$ cat src/rtl/cpu_ctrl_pkg.sv
// Shared constants for the run controller: instruction field layout, instruction
// classes, the boot JMP-to-0 word and the sequencer state encoding.
package cpu_ctrl_pkg;

  localparam int unsigned InsW = 21;

  localparam int unsigned ImmLsb     = 0;
  localparam int unsigned ImmW       = 8;
  localparam int unsigned BmuxLsb    = 8;
  localparam int unsigned BmuxW      = 3;
  localparam int unsigned AmuxLsb    = 11;
  localparam int unsigned AmuxW      = 3;
  localparam int unsigned OpcodeLsb  = 14;
  localparam int unsigned OpcodeW    = 4;
  // Jumps reuse the opcode field as their target/condition select.
  localparam int unsigned TgtLsb     = 14;
  localparam int unsigned TgtW       = 4;
  localparam int unsigned IrLsb      = 18;
  localparam int unsigned InstypeLsb = 19;
  localparam int unsigned InstypeW   = 2;

  typedef enum logic [1:0] {
    InsJmp  = 2'd0,
    InsMov  = 2'd1,
    InsCmp  = 2'd2,
    InsMath = 2'd3
  } ins_type_e;

  localparam logic [InsW-1:0] Jmp0 = {InsJmp, 1'b0, 4'b0111, 3'b000, 3'b000, 8'hFF};

  typedef enum logic [2:0] {
    StBoot     = 3'd0,
    StBootTick = 3'd1,
    StHalt     = 3'd2,
    StRun      = 3'd3,
    StStep     = 3'd4
  } run_state_e;

endpackage

$ cat src/rtl/cpu_run_controller_sync_edge.sv
// Two-flop synchronizer for an asynchronous level, plus a one-cycle pulse on the
// rising edge of the synchronized value.
module sync_edge (
  input  logic clk_i,
  input  logic rst_ni,
  input  logic d_i,
  output logic sync_o,
  output logic rise_o
);

  logic meta_q, meta_d;
  logic sync_q, sync_d;
  logic prev_q, prev_d;

  always_comb begin
    meta_d = d_i;
    sync_d = meta_q;
    prev_d = sync_q;
  end

  always_ff @(posedge clk_i) begin
    if (!rst_ni) begin
      meta_q <= 1'b0;
      sync_q <= 1'b0;
      prev_q <= 1'b0;
    end else begin
      meta_q <= meta_d;
      sync_q <= sync_d;
      prev_q <= prev_d;
    end
  end

  assign sync_o = sync_q;
  assign rise_o = sync_q & ~prev_q;

endmodule

$ cat src/rtl/cpu_run_controller.sv
// Run/step/halt sequencer producing a one-cycle CPU clock-enable and the boot JMP mux.
// Define CPU_CTRL_BREAKPOINT_EN to build the address breakpoint; otherwise it is inert.
module cpu_run_controller
  import cpu_ctrl_pkg::*;
#(
  parameter int unsigned DIV     = 12500000,
  parameter int unsigned PRESC_W = 24,
  parameter int unsigned CNT_W   = 16
) (
  input  logic             CLK,
  input  logic             RESET_N,
  input  logic             RESET_REQ,
  input  logic             RUN_SW,
  input  logic             STEP_BTN,
  input  logic [7:0]       ADDR,
  input  logic [InsW-1:0]  ROM_INS,
  input  logic             BP_EN,
  input  logic [7:0]       BP_ADDR,
  output logic [InsW-1:0]  INS_PORT,
  output logic             CPU_TICK,
  output logic [2:0]       STATE,
  output logic             BP_HIT,
  output logic [CNT_W-1:0] INSTR_CNT
);

  localparam logic [PRESC_W-1:0] PrescLast = PRESC_W'(DIV - 1);

  logic reset_req_s, run_s, run_rise, step_rise;
  logic unused_reset_req_rise, unused_step_level;

  sync_edge u_sync_reset_req (
    .clk_i  (CLK),
    .rst_ni (RESET_N),
    .d_i    (RESET_REQ),
    .sync_o (reset_req_s),
    .rise_o (unused_reset_req_rise)
  );

  sync_edge u_sync_run (
    .clk_i  (CLK),
    .rst_ni (RESET_N),
    .d_i    (RUN_SW),
    .sync_o (run_s),
    .rise_o (run_rise)
  );

  sync_edge u_sync_step (
    .clk_i  (CLK),
    .rst_ni (RESET_N),
    .d_i    (STEP_BTN),
    .sync_o (unused_step_level),
    .rise_o (step_rise)
  );

  run_state_e         state_q, state_d;
  logic [PRESC_W-1:0] presc_q, presc_d;
  logic [CNT_W-1:0]   cnt_q, cnt_d;
  logic               cpu_tick;
  logic               bp_hit;

  always_comb begin
    state_d  = state_q;
    presc_d  = '0;
    cpu_tick = 1'b0;
    unique case (state_q)
      StBoot: begin
        if (!reset_req_s) state_d = StBootTick;
      end
      StBootTick: begin
        cpu_tick = 1'b1;
        state_d  = run_s ? StRun : StHalt;
      end
      StRun: begin
        if (!run_s) begin
          state_d = StHalt;
        end else if (presc_q == PrescLast) begin
          if (bp_hit) state_d = StHalt;
          else        cpu_tick = 1'b1;
        end else begin
          presc_d = presc_q + PRESC_W'(1);
        end
      end
      StHalt: begin
        if (run_rise)       state_d = StRun;
        else if (step_rise) state_d = StStep;
      end
      StStep: begin
        cpu_tick = 1'b1;
        state_d  = StHalt;
      end
      default: state_d = StBoot;
    endcase
    // User reset wins over every transition; a tick already decoded this cycle stands.
    if (reset_req_s) begin
      state_d = StBoot;
      presc_d = '0;
    end
  end

  always_comb begin
    cnt_d = cnt_q;
    if (state_q == StBoot) cnt_d = '0;
    else if (cpu_tick)     cnt_d = cnt_q + CNT_W'(1);
  end

  always_ff @(posedge CLK) begin
    if (!RESET_N) begin
      state_q <= StBoot;
      presc_q <= '0;
      cnt_q   <= '0;
    end else begin
      state_q <= state_d;
      presc_q <= presc_d;
      cnt_q   <= cnt_d;
    end
  end

`ifdef CPU_CTRL_BREAKPOINT_EN
  logic bp_skip_q, bp_skip_d;
  logic bp_flag_q, bp_flag_d;
  logic arm_skip, bp_stop;

  assign bp_hit   = BP_EN && (ADDR == BP_ADDR) && !bp_skip_q;
  assign arm_skip = ((state_q == StHalt) && run_rise) || (state_q == StStep);
  assign bp_stop  = (state_q == StRun) && run_s && (presc_q == PrescLast) && bp_hit;

  // The skip lets a resumed or stepped CPU execute the breakpointed instruction once.
  always_comb begin
    bp_skip_d = bp_skip_q;
    if (cpu_tick) bp_skip_d = 1'b0;
    if (arm_skip) bp_skip_d = 1'b1;
    bp_flag_d = bp_flag_q;
    if (arm_skip) bp_flag_d = 1'b0;
    if (bp_stop)  bp_flag_d = 1'b1;
  end

  always_ff @(posedge CLK) begin
    if (!RESET_N) begin
      bp_skip_q <= 1'b0;
      bp_flag_q <= 1'b0;
    end else begin
      bp_skip_q <= bp_skip_d;
      bp_flag_q <= bp_flag_d;
    end
  end

  assign BP_HIT = bp_flag_q;
`else
  logic unused_bp_inputs;
  assign unused_bp_inputs = ^{BP_EN, BP_ADDR, ADDR};
  assign bp_hit = 1'b0;
  assign BP_HIT = 1'b0;
`endif

  assign INS_PORT  = ((state_q == StBoot) || (state_q == StBootTick)) ? Jmp0 : ROM_INS;
  assign CPU_TICK  = cpu_tick;
  assign STATE     = state_q;
  assign INSTR_CNT = cnt_q;

endmodule

$ cat config.mk
export PLATFORM = ihp-sg13g2
export DESIGN_NAME = cpu_run_controller
export DESIGN_NICKNAME = d
export VERILOG_FILES = /design/src/rtl/cpu_ctrl_pkg.sv /design/src/rtl/cpu_run_controller_sync_edge.sv /design/src/rtl/cpu_run_controller.sv
export SDC_FILE = /design/constraint.sdc
export NUM_CORES = 1
export LEC_CHECK = 0
export BUFFER_PORTS_ARGS = -buffer_cell sg13g2_buf_2
export CAP_MARGIN = 30
export CORE_ASPECT_RATIO = 1.5
export CORE_MARGIN = 35
export CORE_UTILIZATION = 45
export CTS_CLUSTER_DIAMETER = 40
export DETAILED_ROUTE_END_ITERATION = 7
export GPL_TIMING_DRIVEN = 1
export PLACE_DENSITY = 0.81
export REMOVE_ABC_BUFFERS = 1
export SYNTH_ARGS = -nofsm -noshare
export SYNTH_HDL_FRONTEND = slang
export SYNTH_SLANG_ARGS = --single-unit
export TNS_END_PERCENT = 100
$ cat constraint.sdc
create_clock -name CLK -period 2.25 [get_ports CLK]
set_clock_uncertainty 0.05 [all_clocks]
set_input_delay 0.45 -clock CLK [delete_from_list [all_inputs] [get_ports CLK]]
set_output_delay 0.45 -clock CLK [all_outputs]
set_load 0.03 [all_outputs]
==> results of run 1 <==
final cells by class:
type | instances | area (um^2) | share of cell area, %
clock inverters | 5 | 27.2 | 0.444
clock buffers | 9 | 131 | 2.13
multi-input cells | 225 | 2320 | 37.8
tie cells | 52 | 377 | 6.15
repair buffers | 83 | 722 | 11.8
flip-flops and latches | 51 | 2500 | 40.7
inverters | 11 | 59.9 | 0.976
kinds of logic after synthesis:
kind of cell	share of synthesized area, %
mux	4.65
simple gates	29.7
other cells	0.286
flops	49.3
compound gates	4.44
xor+xnor	6.87
buf+inv	4.76
path summary, 6_finish.rpt:
check,from,endpoint,cells past startpoint
worst max-delay path,presc_q[18],CPU_TICK,5
worst min-delay path,u_sync_reset_req.meta_q,u_sync_reset_req.sync_o,1
worst max register to register,presc_q[18],INSTR_CNT[7],6
worst min register to register,u_sync_reset_req.meta_q,u_sync_reset_req.sync_o,1
sequential cells by signal (all words and copies together), names as in the netlist:
signal / cells
u_sync_run.prev_q: 1
u_sync_run.meta_q: 1
u_sync_reset_req.meta_q: 1
STATE: 3
INSTR_CNT: 16
u_sync_step.sync_o: 1
u_sync_reset_req.sync_o: 1
u_sync_step.meta_q: 1
u_sync_step.prev_q: 1
u_sync_run.sync_o: 1
presc_q: 24
worst reg2reg max path: stages, from the launching register on:
cell and delay (ns):
dfrbpq_1 0.22, and4_1 0.18, nand4_1 0.22, or4_1 0.39
buf_1 0.21, a21oi_1 0.14, mux2_1 0.19
power breakdown:
| group | switching [W] | total [W] | internal [W] |
|---|---|---|---|
| sequential | 0.00000554 | 0.00124 | 0.00123 |
| clock | 0.000196 | 0.000351 | 0.000154 |
| combinational | 0.0000963 | 0.000148 | 0.0000519 |
| total | 0.000298 | 0.00174 | 0.00144 |
layer usage:
metal | track usage (%) | vias up
Metal1 | - | 1265
Metal2 | 12.7 | 1014
Metal3 | 5.16 | 31
Metal4 | 0 | 0
Metal5 | 0 | -
metrics by stage:
step	setup slack (ns)	total power (W)	instances	cell area (um^2)	hold slack (ns)
after floorplan	0.609	0.00134	339	5250	0.199
after global placement	0.582	0.00140	422	5970	0.200
after detailed placement	0.548	0.00140	422	5970	0.202
after CTS	0.267	0.00175	436	6130	0.215
after global routing	0.167	0.00180	436	6130	0.229
final	0.288	0.00174	436	6130	0.215
cell usage in the layout, fill, tap and decap left out:
cell type / Yosys / layout
buf_2: 3 / 66
dfrbpq_1: 51 / 51
tiehi: 1 / 51
nor2_1: 48 / 48
and2_1: 21 / 21
nand4_1: 17 / 17
buf_1: 13 / 17
inv_1: 11 / 16
xnor2_1: 16 / 16
nand2_1: 14 / 14
or2_1: 14 / 14
nor2b_1: 13 / 13
nand3_1: 13 / 13
mux2_1: 13 / 13
nor3_1: 11 / 11
buf_4: 1 / 9
xor2_1: 8 / 8
a21oi_2: 8 / 8
nor4_1: 7 / 7
o21ai_1: 5 / 5
nand2b_1: 4 / 4
a21oi_1: 4 / 4
and4_1: 3 / 3
or3_1: 1 / 1
or4_1: 1 / 1
or3_2: 1 / 1
a21o_1: 1 / 1
nor4_2: 1 / 1
a221oi_1: 1 / 1
tielo: 1 / 1
==> run metrics, run 1 <==
run status complete, no violations; kind of launch point of the worst setup path register; post-synthesis cell type with the largest combined area dfrbpq_1; number of max-cap violations 0; post-route DRC violation count 0; Cell Area, Synth 0.00507 mm^2; class of the most critical hold timing path reg2reg; Buf+Inv Stages, Crit Path 1; total setup violations reported at the end of the flow 0; Cell Pwr Density 283 mW/mm^2; input/output buffers 66; Syn Area/Cell 16.5 um^2; antenna violations before repair 0; clock-pin slew on the worst setup and hold paths 0.05 ns; setup slack, reg-to-reg 0.53 ns; Warnings, synthesis 1; Relative slew margins 84.3%; I/O pins 85; core occupancy in the finished layout 56.9%; clock buffers created by TritonCTS 9; clock tree root driver cell buf_4; total number of clock tree sinks 51; vias per cell 5.30; most frequently used flop master after synthesis dfrbpq_1; largest driver fanout on the critical path 8; Synth cell types 31; Max rail drop VDD 0.00143 V; remaining global-route overflow 0; later-pin clock latency in the skew report 0.23 ns; count of mapped cells out of synthesis 307; minimum period implied by the final worst setup slack 1.96 ns; number of vias after detailed routing 2310; Critical Path Sink Type output port; longest individual stage delay on the worst path 0.39 ns; detailed-route wire length per cell 22.9 um; slew of the pin with the lowest slew margin 0.395 ns; x dimension of the die 157 um; WL Metal2 6.54 mm; Resized cells post-CTS 0; global-route wire length before repair 14.9 mm; final worst path period share 87.2%; initial core utilization 47.1%; pin count of the biggest net entering global routing 9; RSZ-0062 raised after global routing no; most instantiated library cell after synthesis dfrbpq_1; number of inserted filler cells in the final layout 592; placeable core region 0.0108 mm^2; max-fanout violation count 0; post-detailed-route count of antenna-violating nets 0; share of post-route cells with drive strength above 1 19.5%; Final TNS setup 0 ns; via count of the first global-routing pass 2194; iteration-0 DRC count of the detailed router 139; sequential element share of the synthesized area 49.3%; wire length on Metal3 3.35 mm; routed wire length on Metal4 110 um; final hold violations 0; Layout Area Growth over Synthesis 20.9%; Die Outline Area 0.0313 mm^2; most area-consuming cells after synthesis dfrbpq_1 49%, nor2_1 6.9%, mux2_1 4.7%, xnor2_1 4.6%, and2_1 3.8%; critical path data required time 1.75 ns; area share of the largest cell type after synthesis 49.3%; Max stage delay cell, worst path or4_1; clock tree from TritonCTS built; commonest cells in the netlist 51 x dfrbpq_1, 48 x nor2_1, 21 x and2_1; maximum clock rate 0.510 GHz; NumNets Final 476; Final HPWL DP 8.14 mm; WL final 10.0 mm; Clock Tree Buf Depth 2; critical path type reg2out; H-tree lvl count 3; total of flip-flops plus latches after synthesis 51; gr usage total 4.27%; antenna fix cells 0; list of cells traversed by the critical path and4_1 > nand4_1 > or4_1 > nand2_1 > buf_2; Critical Path AT 1.46 ns; final weighted congestion in routability-driven placement 0.510; drt pass-1 iters 4; uppermost layer routed Metal4; Post-CTS Setup Repair Bufs 0; Max Transition Viols Final 0; row count 33; CP delay by family, top simple AND/OR/NAND/NOR gates; die span in y 200 um; tap cell count 0; static power due to leakage 315 nW; hold_buf cts 0
Power figures use the tool's default switching activity.
==> run 2, diff against run 1 <==
SETUP_SLACK_MARGIN = 0.3   (was not set)
==> run 2 against run 1 <==
Compared with the run above: setup slack better by 0.17 ns; critical path type unchanged; register-to-register slack got worse by 0.04 ns; fmax rose by 9.7%.
==> run metrics, run 2 (same netlist as run 1, synthesis figures left out) <==
WL Metal2 6.32 mm (-3.4%); post-route DRC violation count 0 (unchanged); Comb power frac 8.5% (about the same); I/O pins 85 (unchanged); global-route wire length before repair 14.9 mm (about the same); post-route standard cell area excluding fillers 0.00614 mm^2 (+0.12%); Critical Path AT 1.29 ns (-0.17 ns); later-pin clock latency in the skew report 0.23 ns (about the same); internal power 0.00144 W (about the same); x dimension of the die 157 um (unchanged); share of post-route cells with drive strength above 1 19.5% (-0.045 points); row count 33 (unchanged); post-detailed-route count of antenna-violating nets 0 (unchanged); via count of the first global-routing pass 2202 (+0.36%); number of flip-flops under the largest register name 24 (unchanged); FF-to-FF path depth 7 (+1); run status complete, no violations; CP delay by family, top simple AND/OR/NAND/NOR gates; setup slack, reg-to-reg 0.49 ns (-0.04 ns); total number of clock tree sinks 51 (unchanged); power share of the sequential group 71.4% (about the same); class of the most critical hold timing path reg2reg; total setup violations reported at the end of the flow 0 (unchanged); H-tree lvl count 3 (unchanged); final hold violations 0 (unchanged); maximum clock rate 0.559 GHz (+9.7%); net switching fraction of the power 17.0% (-0.17 points); Buf+Inv Stages, Crit Path 1 (unchanged); Resized cells post-CTS 0 (unchanged); kind of launch point of the worst setup path register; final worst path period share 79.5% (-7.7 points); Die Outline Area 0.0313 mm^2 (unchanged); hold wc startpoint u_sync_reset_req.meta_q; Cell Pwr Density 282 mW/mm^2 (-0.31%); Hold Path Cell Cnt 1 (unchanged); clock-pin slew on the worst setup and hold paths 0.05 ns (about the same); Max Transition Viols Final 0 (unchanged); Clock Tree Buf Depth 2 (unchanged); number of vias after detailed routing 2305 (-0.22%); final weighted congestion in routability-driven placement 0.510 (unchanged); Final TNS setup 0 ns (unchanged); clock buffers created by TritonCTS 9 (unchanged); static power due to leakage 315 nW (about the same); end of the worst register-to-register path INSTR_CNT[7]; longest individual stage delay on the worst path 0.27 ns (-0.12 ns); pin count of the biggest net entering global routing 9 (unchanged); routed wire length on Metal4 349 um (+220%); Relative slew margins 83.6% (-0.66 points); critical path data required time 1.75 ns (about the same); slew of the pin with the lowest slew margin 0.411 ns (+0.0166 ns); part of the total power dissipated in the clock network 20.0% (-0.2 points); launch point of the worst reg-to-reg path presc_q[6]; detailed-route wire length per cell 22.9 um (-0.32%); antenna violations before repair 0 (unchanged); drt pass-1 iters 4 (unchanged); input/output buffers 66 (unchanged); list of cells traversed by the critical path nor4_1 > nand4_1 > or4_1 > nand2_1 > buf_2; remaining global-route overflow 0 (unchanged); minimum period implied by the final worst setup slack 1.79 ns (-0.173 ns); top library cells by usage in the layout, fill and taps aside 66 x buf_2, 51 x dfrbpq_1, 51 x tiehi, 48 x nor2_1, 21 x and2_1; clock tree from TritonCTS built; clock tree root driver cell buf_4; largest driver fanout on the critical path 4 (-4); die span in y 200 um (unchanged); NumNets Final 477 (+0.21%); capture endpoint of the worst hold path u_sync_reset_req.sync_o; number of max-cap violations 0 (unchanged); iteration-0 DRC count of the detailed router 138 (-0.72%); max-fanout violation count 0 (unchanged); placeable core region 0.0108 mm^2 (unchanged); most common cell after layout, fill and taps aside buf_2; Critical Path Sink Type output port; switching component of the power 0.000295 W (-1.2%); Max rail drop VDD 0.00143 V (about the same); wire length on Metal3 3.32 mm (-0.72%); WL final 9.99 mm (about the same); initial core utilization 47.1% (unchanged); RSZ-0062 raised after global routing no; register ranked first by flip-flop count presc_q; critical path type reg2out; Layout Area Growth over Synthesis 21.1%; Fin Hold WS 0.215 ns (-0.0000340 ns); tap cell count 0 (unchanged); Final HPWL DP 8.14 mm (unchanged); antenna fix cells 0 (unchanged); gr usage total 4.28% (about the same); Post-DP Area 0.00597 mm^2 (unchanged); vias per cell 5.27 (-0.44%); Max stage delay cell, worst path or4_1
==> run 2: changes by cell type in the layout (fill, tap and decap cells not counted), sizes merged <==
cell and change:
buf +1
==> run 2: power by group through the flow <==
stage | combinational [W] | sequential (W) | clock, W
finish | 0.000148 | 0.00124 | 0.000348
global route | 0.000162 | 0.00124 | 0.000402
CTS | 0.000148 | 0.00124 | 0.000368
detailed placement | 0.000147 | 0.00126 | 0
global placement | 0.000145 | 0.00126 | 0
floorplan | 0.0000806 | 0.00126 | 0
==> run 2: what timing repair did <==
item | 4_1_cts | 5_1_grt
hold buffers | 0 | 0
setup buffers | 1 | 0
endpoints found under the setup margin | 1 | 0
==> run 2: worst max path at each step <==
stage	from	endpoint	slack (ns)	depth (start not counted)
floorplan	presc_q[1]	CPU_TICK	0.61	4
global route	presc_q[1]	CPU_TICK	0.35	5
detailed placement	presc_q[18]	CPU_TICK	0.55	5
finish	presc_q[6]	CPU_TICK	0.46	5
global placement	presc_q[20]	CPU_TICK	0.58	5
CTS	presc_q[1]	CPU_TICK	0.44	5
==> run 2: layout make-up <==
type	count	area, um^2
multi-input cells	225	2320
tie cells	52	377
flip-flops and latches	51	2500
clock inverters	5	27.2
inverters	11	59.9
repair buffers	84	729
clock buffers	9	131
fillers	591	4640
==> run 2: metal layers <==
| metal | track usage, % | up-vias | share of wire, % |
|---|---|---|---|
| Metal5 | 0 | - | 0 |
| Metal4 | 0 | 0 | 3.5 |
| Metal3 | 5.17 | 37 | 33 |
| Metal2 | 12.7 | 999 | 63 |
| Metal1 | - | 1269 | - |
==> run 2: metrics by stage <==
step / power, W / std cells / utilization [%] / setup slack (ns)
floorplan: 0.00134 / 339 / - / 0.609
global placement: 0.00140 / 422 / 55.4 / 0.582
detailed placement: 0.00140 / 422 / 55.4 / 0.548
CTS: 0.00175 / 437 / 57.0 / 0.443
global route: 0.00180 / 437 / 57.0 / 0.353
finish: 0.00173 / 437 / 57.0 / 0.460
==> run 3, diff against run 2 <==
clock period = 1.7 ns   (was 2.25 ns; I/O delays follow)
==> run 3 against run 2 <==
Compared with the run above: setup slack lost 0.29 ns; register-to-register slack lost 0.32 ns; utilization grew 3.4 points; sequential share of layout area shrank 1.9 points; clock-buffer cell count is the same; cell area grew 5.9%; combinational power grew 41%; global-route usage grew 0.17 points; sequential power grew 32%; final cell count grew 7.1%; critical path type is now reg2reg; first-iteration DRC count shrank 3.6%; highest routed layer unchanged; critical endpoint is now presc_q[10]; routed wire length grew 5.1%.
==> run metrics, run 3 (same netlist as run 1, synthesis figures left out) <==
static power due to leakage 297 nW (-5.7%); post-detailed-route count of antenna-violating nets 0 (unchanged); minimum period implied by the final worst setup slack 1.53 ns; launch point of the worst reg-to-reg path presc_q[6]; number of vias after detailed routing 2471 (+7.2%); most used routing layer Metal2; NumNets Final 508 (+6.5%); Buf+Inv Stages, Crit Path 6 (+5); most common cell after layout, fill and taps aside buf_2; Final HPWL DP 8.19 mm (+0.59%); Die Outline Area 0.0313 mm^2 (unchanged); Cell Pwr Density 354 mW/mm^2 (+25%); clock tree root driver cell buf_4; share of post-route cells with drive strength above 1 24.4% (+4.9 points); slew of the pin with the lowest slew margin 0.314 ns (-0.0972 ns); total number of clock tree sinks 51 (unchanged); list of cells traversed by the critical path nor4_2 > nand4_1 > buf_1 > buf_1 > buf_1 > buf_1 > buf_1 > nor4_1 > or2_2 > buf_8 > nor2_1; hold wc startpoint RUN_SW; number of max-cap violations 0 (unchanged); remaining global-route overflow 0 (unchanged); max-fanout violation count 0 (unchanged); Metal4 routing resource usage after global routing 0.0427% (+0.043 points); CP delay by family, top simple AND/OR/NAND/NOR gates; iteration-0 DRC count of the detailed router 133 (-3.6%); placeable core region 0.0108 mm^2 (unchanged); register area 0.00252 mm^2 (+1.0%); post-route DRC violation count 0 (unchanged); detailed-route wire length per cell 22.4 um (-1.8%); final hold violations 0 (unchanged); area occupied by multi-input gates 0.00235 mm^2 (+1.3%); Layout Area Growth over Synthesis 28.3%; row count 33 (unchanged); die span in y 200 um (unchanged); input/output buffers 66 (unchanged); critical path type reg2reg; global-route wire length before repair 15.4 mm (+3.6%); Max rail drop VDD 0.00266 V (+86%); via count of the first global-routing pass 2349 (+6.7%); WL final 10.5 mm (+5.1%); pin count of the biggest net entering global routing 9 (unchanged); x dimension of the die 157 um (unchanged); final worst path period share 90.1%; post-place setup slack 0.169 ns (-0.378 ns); antenna violations before repair 0 (unchanged); Metal2 global-route usage 13.4% (+0.64 points); vias per cell 5.28 (+0.10%); Metal3 usage 5.25% (+0.079 points); final weighted congestion in routability-driven placement 0.511 (+0.24%); worst path setup slack after routing 0.168 ns (-0.292 ns); clock-pin slew on the worst setup and hold paths 0.05 ns (about the same); H-tree lvl count 3 (unchanged); longest individual stage delay on the worst path 0.21 ns (-0.06 ns); later-pin clock latency in the skew report 0.23 ns (about the same); Critical Path AT 1.60 ns (+0.31 ns); critical path data required time 1.77 ns (+0.02 ns); kind of launch point of the worst setup path register; Final TNS setup 0 ns (unchanged); number of flip-flops under the largest register name 24 (unchanged); RSZ-0062 raised after global routing yes; register ranked first by flip-flop count presc_q; I/O pins 85 (unchanged); Max Transition Viols Final 0 (unchanged); maximum clock rate 0.653 GHz; top library cells by usage in the layout, fill and taps aside 69 x buf_2, 51 x tiehi, 47 x nor2_1, 40 x buf_1, 37 x dfrbpq_1; total setup violations reported at the end of the flow 0 (unchanged); hold_buf cts 0 (unchanged); number of inserted filler cells in the final layout 582 (-1.5%); Relative slew margins 87.5% (+3.9 points); clock buffers created by TritonCTS 9 (unchanged); first element of the critical path presc_q[6]; Max stage delay cell, worst path dfrbpq_2; Critical Path Sink Type register; drt pass-1 iters 4 (unchanged); antenna fix cells 0 (unchanged); initial core utilization 47.1% (unchanged); largest driver fanout on the critical path 8 (+4); tap cell count 0 (unchanged); Clock Tree Buf Depth 2 (unchanged); class of the most critical hold timing path in2reg; run status complete, no violations; Critical Path Most Common Cell buf_1; clock tree from TritonCTS built; gr usage total 4.45% (+0.17 points)
## run 3: cell count changes in the layout (fill, tap and decap cells not counted), sizes merged
cell	change
buf	+31
## run 3: stage by stage
step                hold slack, ns  total power, W  utilization, %  instance area (um^2)  std cells
floorplan                    0.199         0.00178               -                  5250        339
global placement             0.200         0.00185            55.7                  6000        426
detailed placement           0.206         0.00186            55.7                  6000        426
CTS                          0.194         0.00231            59.6                  6420        459
global route                 0.185         0.00238            60.4                  6500        468
finish                       0.207         0.00230            60.4                  6500        468
## run 3: area by class of cell
cell class | count | area share [%]
clock buffers | 9 | 2.01
repair buffers | 115 | 16.0
inverters | 11 | 0.921
clock inverters | 5 | 0.418
multi-input cells | 225 | 36.1
flip-flops and latches | 51 | 38.8
tie cells | 52 | 5.80
## run 3: worst paths after layout
kind / endpoint / slack, ns / cells after the start
min reg2reg: u_sync_reset_req.sync_o / 0.22 / 1
min: u_sync_run.meta_q / 0.21 / 2
max: presc_q[10] / 0.17 / 11
max reg2reg: presc_q[10] / 0.17 / 11
## run 3: what timing repair did
action                     4_1_cts  5_1_grt
setup buffers                   19        9
setup endpoints to repair       51       56
pin swaps                        8        3
resized for setup               28        8
## run 3: where the power goes
| part | switching [W] | internal, W | total (W) |
|---|---|---|---|
| combinational | 0.000131 | 0.0000766 | 0.000208 |
| clock | 0.000246 | 0.000204 | 0.000450 |
| sequential | 0.00000667 | 0.00164 | 0.00164 |
| total | 0.000384 | 0.00192 | 0.00230 |
## run 3: routing by layer
layer	vias to the layer above	share of wire, %	wire length, um
Metal1	1337	-	-
Metal2	1062	63	6590
Metal3	72	33	3440
Metal4	0	4.5	469
Metal5	-	0	0
## run 3: worst register-to-register path: stages, from the launching register on
cell and delay, ns:
dfrbpq_2 0.21, nor4_2 0.14, nand4_1 0.13, buf_1 0.10
buf_1 0.07, buf_1 0.07, buf_1 0.07, buf_1 0.08
nor4_1 0.18, or2_2 0.19, buf_8 0.11, nor2_1 0.04
